$ cat src/rtl/ram_dma_pkg.sv
// ram_dma_pkg
//   Shared definitions for the RAM copy/fill engine: FSM state encoding,
//   job mode encodings and a helper that gives the number of byte-offset
//   bits inside one RAM word.
package ram_dma_pkg;

    typedef enum logic [1:0] {
        ST_IDLE = 2'd0,
        ST_RD   = 2'd1,
        ST_WR   = 2'd2,
        ST_DONE = 2'd3
    } state_e;

    localparam logic MODE_COPY = 1'b0;
    localparam logic MODE_FILL = 1'b1;

    // log2(DATA_WIDTH/8): number of low address bits that select a byte
    // inside a word. A word-aligned address has all of these bits zero.
    function automatic int unsigned word_off_bits(input int unsigned data_width);
        return $clog2(data_width / 8);
    endfunction

endpackage

$ cat src/rtl/ram_dma_copier.sv
// ram_dma_copier
//   Word-granular copy/fill engine acting as initiator on a single-port RAM.
//   One job at a time: started by a start_i pulse in IDLE, finished by a
//   one-cycle done_o pulse.
//
// Ports
//   clk, rstn_i            clock, asynchronous active-low reset
//   start_i                job request (sampled only in IDLE)
//   mode_i                 0 = copy, 1 = fill (latched at start)
//   src_addr_i/dst_addr_i  byte addresses (latched at start)
//   len_i                  number of words (latched at start)
//   fill_data_i            fill pattern (latched at start)
//   abort_i                stop the running job
//   busy_o                 job in progress (RD or WR)
//   done_o                 one-cycle end-of-job pulse
//   err_o                  last job rejected; held until next accepted start
//   ram_en_o/we_o/addr_o/wdata_o/be_o   RAM request
//   ram_rdata_i            RAM read data, valid the cycle after a read
//
// Handshake: there is no backpressure. A RAM access is issued in every
// cycle where ram_en_o is high; read data is consumed exactly one cycle
// later, in the WR state that always follows an RD state.
module ram_dma_copier
    import ram_dma_pkg::*;
#(
    parameter int ADDR_WIDTH = 8,
    parameter int DATA_WIDTH = 32,
    parameter int LEN_WIDTH  = 8
) (
    input  logic                    clk,
    input  logic                    rstn_i,
    input  logic                    start_i,
    input  logic                    mode_i,
    input  logic [ADDR_WIDTH-1:0]   src_addr_i,
    input  logic [ADDR_WIDTH-1:0]   dst_addr_i,
    input  logic [LEN_WIDTH-1:0]    len_i,
    input  logic [DATA_WIDTH-1:0]   fill_data_i,
    input  logic                    abort_i,
    output logic                    busy_o,
    output logic                    done_o,
    output logic                    err_o,
    output logic                    ram_en_o,
    output logic                    ram_we_o,
    output logic [ADDR_WIDTH-1:0]   ram_addr_o,
    output logic [DATA_WIDTH-1:0]   ram_wdata_o,
    output logic [DATA_WIDTH/8-1:0] ram_be_o,
    input  logic [DATA_WIDTH-1:0]   ram_rdata_i
);

    localparam int          BE_WIDTH = DATA_WIDTH / 8;
    localparam int unsigned OFF_BITS = word_off_bits(DATA_WIDTH);

    // Mask of the byte-offset bits; zero when a word is a single byte.
    localparam logic [ADDR_WIDTH-1:0] ALIGN_MASK = ADDR_WIDTH'((1 << OFF_BITS) - 1);
    localparam logic [ADDR_WIDTH-1:0] STEP       = ADDR_WIDTH'(BE_WIDTH);

    localparam logic [1:0] IDLE = ST_IDLE;
    localparam logic [1:0] RD   = ST_RD;
    localparam logic [1:0] WR   = ST_WR;
    localparam logic [1:0] DONE = ST_DONE;

    logic [1:0]            state_q, state_d;
    logic                  mode_q,  mode_d;
    logic [ADDR_WIDTH-1:0] src_q,   src_d;
    logic [ADDR_WIDTH-1:0] dst_q,   dst_d;
    logic [LEN_WIDTH-1:0]  cnt_q,   cnt_d;
    logic [DATA_WIDTH-1:0] fill_q,  fill_d;
    logic                  err_q,   err_d;

    logic misaligned;

    // The source address only matters for copies.
    assign misaligned = ((dst_addr_i & ALIGN_MASK) != '0) ||
                        ((mode_i == MODE_COPY) && ((src_addr_i & ALIGN_MASK) != '0));

    always_comb begin
        state_d = state_q;
        mode_d  = mode_q;
        src_d   = src_q;
        dst_d   = dst_q;
        cnt_d   = cnt_q;
        fill_d  = fill_q;
        err_d   = err_q;

        case (state_q)
            IDLE: begin
                if (start_i) begin
                    mode_d = mode_i;
                    src_d  = src_addr_i;
                    dst_d  = dst_addr_i;
                    cnt_d  = len_i;
                    fill_d = fill_data_i;
                    err_d  = 1'b0;
                    if (len_i == '0) begin
                        state_d = DONE;
                    end else if (misaligned) begin
                        state_d = DONE;
                        err_d   = 1'b1;
                    end else if (mode_i == MODE_COPY) begin
                        state_d = RD;
                    end else begin
                        state_d = WR;
                    end
                end
            end

            RD: begin
                // An abort here drops the read that was just issued.
                state_d = abort_i ? DONE : WR;
            end

            WR: begin
                // The write of this cycle is already on the bus, so an abort
                // still lets it complete; only later accesses are cancelled.
                dst_d = dst_q + STEP;
                if (mode_q == MODE_COPY) begin
                    src_d = src_q + STEP;
                end
                cnt_d = cnt_q - LEN_WIDTH'(1);
                if ((cnt_q == LEN_WIDTH'(1)) || abort_i) begin
                    state_d = DONE;
                end else if (mode_q == MODE_COPY) begin
                    state_d = RD;
                end else begin
                    state_d = WR;
                end
            end

            DONE: begin
                state_d = IDLE;
            end

            default: begin
                state_d = IDLE;
            end
        endcase
    end

    always_ff @(posedge clk or negedge rstn_i) begin
        if (!rstn_i) begin
            state_q <= IDLE;
            mode_q  <= MODE_COPY;
            src_q   <= '0;
            dst_q   <= '0;
            cnt_q   <= '0;
            fill_q  <= '0;
            err_q   <= 1'b0;
        end else begin
            state_q <= state_d;
            mode_q  <= mode_d;
            src_q   <= src_d;
            dst_q   <= dst_d;
            cnt_q   <= cnt_d;
            fill_q  <= fill_d;
            err_q   <= err_d;
        end
    end

    assign busy_o = (state_q == RD) || (state_q == WR);
    assign done_o = (state_q == DONE);
    assign err_o  = err_q;

    assign ram_en_o   = busy_o;
    assign ram_we_o   = (state_q == WR);
    assign ram_be_o   = (state_q == WR) ? {BE_WIDTH{1'b1}} : '0;
    assign ram_addr_o = (state_q == RD) ? src_q :
                        (state_q == WR) ? dst_q : '0;

    // Copy writes forward the word read in the previous cycle straight from
    // the RAM; this is the only input-to-output combinational path.
    assign ram_wdata_o = (state_q != WR)       ? '0 :
                         (mode_q == MODE_COPY) ? ram_rdata_i : fill_q;

endmodule

$ cat config.mk
export PLATFORM = ihp-sg13g2
export DESIGN_NAME = ram_dma_copier
export DESIGN_NICKNAME = d
export VERILOG_FILES = /design/src/rtl/ram_dma_pkg.sv /design/src/rtl/ram_dma_copier.sv
export SDC_FILE = /design/constraint.sdc
export NUM_CORES = 1
export LEC_CHECK = 0
export BUFFER_PORTS_ARGS = -buffer_cell sg13g2_buf_4
export CORE_AREA = 18 18 129 132
export CTS_BUF_LIST = sg13g2_buf_8
export DETAILED_ROUTE_END_ITERATION = 12
export DIE_AREA = 0 0 147 150
export GPL_ROUTABILITY_DRIVEN = 0
export GPL_TIMING_DRIVEN = 0
export PLACE_DENSITY = 0.88
export SLEW_MARGIN = 0
export SYNTH_ARGS = -nofsm -noshare
export SYNTH_HDL_FRONTEND = slang
export SYNTH_SLANG_ARGS = --single-unit
$ cat constraint.sdc
create_clock -name clk -period 2.3 [get_ports clk]
set_clock_uncertainty 0.2 [all_clocks]
set_input_delay 0.115 -clock clk [delete_from_list [all_inputs] [get_ports clk]]
set_output_delay 0.115 -clock clk [all_outputs]
set_load 0.02 [all_outputs]
# Yosys cells after proc, flatten, opt, wreduce, memory -nomap -nowiden
# Cells that the tools add are included.
[word_totals] register_bits=60 in_bits=93 out_inout_bits=49 word_cells=52
[op_classes] add_sub_neg=3 n_eq_ne=7 n_mux=22 bitwise=1 n_reduce_logical=12
[ops] operator="$mux 32" count=2
[ops] operator="$mux 8" count=6
[ops] operator="$pmux 8 s2" count=3
[ops] operator="$add 8x3->8 const B" count=2
[ops] operator="$reduce_bool 8->1" count=2
[ops] operator="$mux 2" count=6
[ops] operator="$eq 8x1->1 const B" count=1
[ops] operator="$logic_not 8->1" count=1
[ops] operator="$pmux 2 s4" count=1
[ops] operator="$sub 8x1->8 const B" count=1
[ops] operator="$ne 2x2->1 const B" count=3
[ops] operator="$eq 2x2->1 const B" count=2
[ops] operator="$mux 4" count=1
[ops] operator="$reduce_and 2->1" count=2
[ops] operator="$logic_or 1x1->1" count=3
[ops] operator="$mux 1" count=3
[ops] operator="$reduce_and 3->1" count=1
[ops] operator="$eq 2x1->1 const B" count=1
[ops] operator="$logic_not 2->1" count=1
[ops] operator="$reduce_bool 2->1" count=1
[ops] operator="$logic_and 1x1->1" count=1
[ops] operator="$not 1->1" count=1

# Depth between registers and ports, before layout
# Gate-level depths: netlist of the first run.
[depth] word_depth=7 depth_mapped=7 ltp_nobuf=5

# Least setup slack after synthesis of the first run
# No wires, ideal clock.
[synth_path] path_type="reg-to-output" from="reg state_q[0]" to="out ram_en_o" t_arrival_ns=1.013 required_ns=1.985 slack_ns=0.972 path_stages_with_launch=7 path_buffers=3 cell_sequence="dfrbpq_1 nand2b_1 buf_1 inv_1 buf_1 or2_1 buf_1"
[synth_via] elab_chain_cells=2 word_cells_on_any_way=3 classes_between="eq/ne: 2; reduce/logical: 1"
[synth_lines] element="start: declaration" line_no="ram_dma_copier.sv:62" text="logic [1:0] state_q, state_d;"
[synth_lines] element="start signal: assignment" line_no="ram_dma_copier.sv:149" text="state_q <= state_d;"
[synth_lines] element="$eq 2x2->1"
[synth_lines] element="named net ram_we_o" line_no="ram_dma_copier.sv:43" text="output logic ram_we_o,"
[synth_lines] element="$logic_or 1x1->1" line_no="ram_dma_copier.sv:159" text="assign busy_o = (state_q == RD) || (state_q == WR);"
[synth_lines] element="end: declaration" line_no="ram_dma_copier.sv:42" text="output logic ram_en_o,"
# The timed path passes the listed nets, and every way through them passes these cells.

# Worst setup path in the final report of the first run
[layout_path] from="reg state_q[0]" to="out ram_wdata_o[27]"
[layout_via] elab_chain_cells=2
[layout_lines] element="$ne 2x2->1" line_no="ram_dma_copier.sv:171" text="assign ram_wdata_o = (state_q != WR) ? '0 :"
[layout_lines] element="$mux 32" line_no="ram_dma_copier.sv:171"
[layout_lines] element="end: declaration" line_no="ram_dma_copier.sv:45" text="output logic [DATA_WIDTH-1:0] ram_wdata_o,"
# Every way passes these cells.

==> impl_metrics.toml, run 1 <==
[run_status]
outcome = "complete, but fails checks"
violations = "max-fanout violations"

[routing]
metal3WireLength_mm = 8.49
drc = 0
metal4_length_mm = 1.48
routed_wl_mm = 19.9
drtIter0Drc = 386
metal2Wirelength_mm = 9.98
ant_nets = 0
vias = 4239
avgViaCountPerCell = 6.41
wl_per_cell_um = 30.2
dr.pass1.iters = 5

[job]
maxCapViolCount = 0

[sta]
worstMarginPinSlew_ns = 0.263
period_needed_ns = 1.95
fin_crit_sh_pct = 85.0
final-setup-viol-count = 0
drv_fanout = 1
final_hold_viol_count = 0
relSlewSlack_pct = 89.5
fmax_mhz = 512
rsz0062_at_grt = "false"
slew_viol_final = 0
setup_tns_ns = 0
timing.hold.ws_ns = 0.0117

[synth]
ys_types = 28
synth.most_common_cell = "nand2_1"
yosys-top-cells-count = "nand2_1, dfrbpq_1, a21oi_1"
synth.area.top_cells = "dfrbpq_1, mux2_1, nand2_1"
synthesis.instances = 408
syn_area_per_cell_um2 = 15.5
yosys_warnings = 1
syn_area_um2 = 6320
synth_ff_type = "dfrbpq_1"
ys_seq_area_share_pct = 46.5
synth_top_cell_area_share_pct = 46.5
ys_ff_latch = 60
yosysTopAreaCell = "dfrbpq_1"
syn_nets = 501

[placed_design]
port_buffers = 141
post-dp-hpwl_mm = 14.2

[pwr]
p_switching_uw = 1970
ir_drop_uv = 8850
pwr-share-clk_pct = 14.7
pwr-share-comb_pct = 44.1
power_leakage_uw = 0.244
power_density_nw_per_um2 = 592
pwr-share-seq_pct = 41.2
total_power_uw = 5880
internal-power_uw = 3910
sw_frac_of_total_pct = 33.5

[cts]
insertion_delay_ns = 0.22
h-tree-depth = 4
cts.sinks = 60
cts_tree = "done"
clk_pin_slew_worst_paths_ns = 0.03
numCtsBuffers = 17
clk_path_buf_depth = 2
postCtsSetupBuffers = 0
root_buffer = "buf_8"

[cells_and_area]
area_delta_synth_final_pct = 57.1
antenna_cells = 0
drive_above_1_share_pct = 25.6
finalNetCount = 752

[worst_setup_path]
critPathKind = "flip-flop to primary output"
critPathCaptureType = "primary output"
worstPathMaxFanout = 8
cp.arrival_ns = 1.64
cp_data_required_time_ns = 1.99
start_kind = "flip-flop"

[global_route]
grt_pass1_vias = 4090
gr-total-overflow = 0
grt_pass1_wl_mm = 30.0
grt_start_max_net_pins = 17
antenna_found_initial = 0
grt_usage_pct = 12.4

[floorplanning]
dieArea_um2 = 22100
core_area_um2 = 12100
rows = 29
n_tap_cell = 0
chipHeight_um = 150
chipWidth_um = 147
ios = 142
start_util_pct = 52.2

[worst_hold_path]
hold_path.class = "primary input to flip-flop"
-- sequential cells by signal (all words and copies together) (netlist names) --
name / count
dst_q: 8
fill_q: 32
state_q: 2
src_q: 8
mode_q: 1
err_o: 1
cnt_q: 8
-- worst paths after layout --
check,to,slack (ns),cells past startpoint,startpoint
worst max-delay path,ram_wdata_o[27],0.35,8,state_q[0]$_DFFE_PN0P_
worst min-delay path,cnt_q[1]$_DFFE_PN0P_,0.01,4,len_i[1]
worst max register to register,state_q[0]$_DFFE_PN0P_,0.54,8,state_q[0]$_DFFE_PN0P_
worst min register to register,src_q[5]$_DFFE_PN0P_,0.11,2,src_q[5]$_DFFE_PN0P_
max in group asynchronous,fill_q[16]$_DFFE_PN0P_,1.22,4,rstn_i
min in group asynchronous,fill_q[7]$_DFFE_PN0P_,0.11,2,rstn_i
-- through the flow --
step	worst slack, ns	instance area (um^2)	instances	utilization, %
finish	0.346	9930	661	82.1
global route	0.263	9930	661	82.1
CTS	0.400	9930	661	82.1
detailed placement	0.652	8640	587	71.4
global placement	0.848	8370	549	69.1
floorplan	0.972	6320	408	-
-- critical path, cell delays in order, from the launching register on --
cell	delay, ns
dfrbpq_1	0.22
nand2b_1	0.10
buf_1	0.19
buf_1	0.16
buf_1	0.20
buf_1	0.15
buf_1	0.18
a21oi_1	0.10
buf_4	0.11
-- cell type report --
class / instances / area [um^2]
Fill cell: 415 / 2170
Clock buffer: 17 / 401
Buffer: 35 / 285
Sequential cell: 60 / 2940
Clock inverter: 4 / 21.8
Multi-Input combinational cell: 292 / 2980
Inverter: 21 / 114
Timing Repair Buffer: 232 / 3190
-- timing repair --
action                                 4_1_cts  5_1_grt
endpoints found under the hold margin       54        0
gates resized for setup                      0        0
hold buffers                                53        0
-- kinds of logic after synthesis --
kind of cell	count (synthesis)	synth area share [%]
flops	60	46.5
compound gates	105	16.4
buf+inv	56	6.32
mux	37	10.6
simple gates	150	20.2
-- cell usage in the layout (no fill, tap or decap), drive strengths merged, types with 8 or more instances in the layout --
master	count
nand2b	11
a22oi	20
inv	25
nand2	81
and2	8
buf	231
dfrbpq	60
mux2	37
nor3	8
dlygate4sd3	53
a21oi	49
o21ai	26
-- power by group through the flow --
stage               registers, uW  clock network, uW  logic, uW
floorplan                    2340                  0       1420
global placement             2390                  0       2220
detailed placement           2410                  0       2430
CTS                          2410                857       2530
global route                 2460                908       2800
finish                       2420                861       2590
-- metal layers --
layer	track usage (%)	part of all wire, %
Metal2	33.8	50
Metal3	17.4	43
Metal4	0.796	7.4
Metal5	0	0.010
Note: power is estimated with default switching activity, not from simulation.
==> run 2: changes to the inputs <==
- CORE_AREA: 18 18 129 132 -> 18 18 135 138
- DIE_AREA: 0 0 147 150 -> 0 0 153 156
- PLACE_DENSITY: 0.88 -> 0.84
- clock period: 2.3 -> 1.6 ns (I/O delays scaled with it)
==> impl_metrics.toml, run 2 (synthesis results as in run 1) <==
[floorplanning]
dieArea_um2 = 23900
core_area_um2 = 13700
chipHeight_um = 156
ios = 142
rows = 31
chipWidth_um = 153
start_util_pct = 46.2
n_tap_cell = 0

[run_status]
violations = "max-fanout violations"
outcome = "complete, but fails checks"

[routing]
routed_wl_mm = 20.0
drc = 0
dr.pass1.iters = 4
vias = 4140
drtIter0Drc = 402
ant_nets = 0
wl_per_cell_um = 30.0
avgViaCountPerCell = 6.21

[pwr]
ir_drop_uv = 16200
power_density_nw_per_um2 = 843
power_leakage_uw = 0.327

[cts]
clk_pin_slew_worst_paths_ns = 0.03
clk_path_buf_depth = 2
h-tree-depth = 4
cts_tree = "done"
cts.sinks = 60
numCtsBuffers = 17
insertion_delay_ns = 0.22
root_buffer = "buf_8"

[sta]
relSlewSlack_pct = 89.2
period_needed_ns = 1.52
fin_ws_ns = 0.0776
final-setup-viol-count = 0
drv_fanout = 1
fin_crit_sh_pct = 95.1
setup_tns_ns = 0
final_hold_viol_count = 0
slew_viol_final = 0
fmax_mhz = 657
worstMarginPinSlew_ns = 0.270

[cells_and_area]
fillCellCount = 576
final_common_cell = "buf_4"
antenna_cells = 0
multi_input_area_um2 = 2990
utilization_pct = 73.9
finalNetCount = 758
largest_reg_flops = 32
layout_common_cells = "buf_4, nand2_1, dlygate4sd3_1, dfrbpq_1, buf_1"
final_area_um2 = 10100
largest-register = "fill_q"
register_area_um2 = 2940
area_delta_synth_final_pct = 59.8
drive_above_1_share_pct = 27.9

[worst_setup_path]
critPathKind = "flip-flop to primary output"
worstPathMaxFanout = 8
start_kind = "flip-flop"
cp_data_required_time_ns = 1.32
cp.arrival_ns = 1.24
critPathCaptureType = "primary output"

[global_route]
grt_usage_pct = 11.4
grt_pass1_vias = 4103
grt_start_max_net_pins = 17
gr-total-overflow = 0
grt_pass1_wl_mm = 30.2
antenna_found_initial = 0

[placed_design]
placed_cell_area_um2 = 8650
pre_cts_slack_ns = -0.00617
post-dp-hpwl_mm = 14.4
port_buffers = 141

[job]
maxCapViolCount = 0

[worst_hold_path]
hold_path.class = "primary input to flip-flop"
run 2: cell count changes in the layout (fill, tap and decap cells not counted), moves of 2 or more:
cell and delta:
dfrbpq_2 +2, buf_4 +5, dfrbpq_1 -2, buf_2 +6
buf_1 -11, dlygate4sd3_1 +6, inv_1 -2
run 2: final timing paths:
| kind | startpoint | cells past startpoint | slack (ns) | end |
|---|---|---|---|---|
| max in group asynchronous | rstn_i | 5 | 0.43 | fill_q[19]$_DFFE_PN0P_ |
| min in group asynchronous | rstn_i | 3 | 0.17 | fill_q[28]$_DFFE_PN0P_ |
| worst max-delay path | state_q[1]$_DFFE_PN0P_ | 8 | 0.08 | ram_en_o |
| worst min register to register | err_o$_DFFE_PN0P_ | 2 | 0.11 | err_o$_DFFE_PN0P_ |
| worst min-delay path | start_i | 4 | 0.02 | cnt_q[5]$_DFFE_PN0P_ |
| worst max register to register | state_q[1]$_DFFE_PN0P_ | 6 | 0.08 | fill_q[5]$_DFFE_PN0P_ |
run 2: cell type report:
type                       count  area share, %
sequential                    60           29.1
multi-input combinational    292           29.6
buffer                        32           2.64
clock inverter                 4          0.216
timing repair buffer         241           33.2
inverter                      21           1.20
clock buffer                  17           3.97
run 2: timing repair:
item                                    CTS  global route
endpoints found under the setup margin   39            36
setup buffers                             1             1
resized for setup                         7            16
hold buffers                             59             0
hold endpoints to repair                 59             0
run 2: metrics by stage:
stage / hold WS [ns] / total power, uW / cells
final: 0.0215 / 8520 / 667
after global routing: 0.0300 / 8950 / 667
after CTS: 0.00873 / 8350 / 667
after detailed placement: 0.0625 / 6980 / 588
after global placement: 0.0564 / 6630 / 549
after floorplan: -0.0244 / 5400 / 408
run 2: critical path: stages, from the launching register on:
cell and delay, ns:
dfrbpq_1 0.20, buf_2 0.10, buf_1 0.14, nor2b_1 0.08
buf_2 0.10, buf_4 0.12, or2_1 0.10, buf_1 0.08
buf_4 0.10
run 2: power by group:
| part | switching [uW] | internal, uW | total [uW] |
|---|---|---|---|
| clock network | 457 | 778 | 1240 |
| logic | 1970 | 1810 | 3780 |
| registers | 406 | 3100 | 3500 |
| total | 2830 | 5680 | 8520 |
run 2: per-layer routing:
layer	wire length, um	track usage, %	vias up
Metal2	10300	30.8	1963
Metal3	8490	16.2	200
Metal5	0	0	-
Metal1	-	-	1977
Metal4	1290	0.611	0
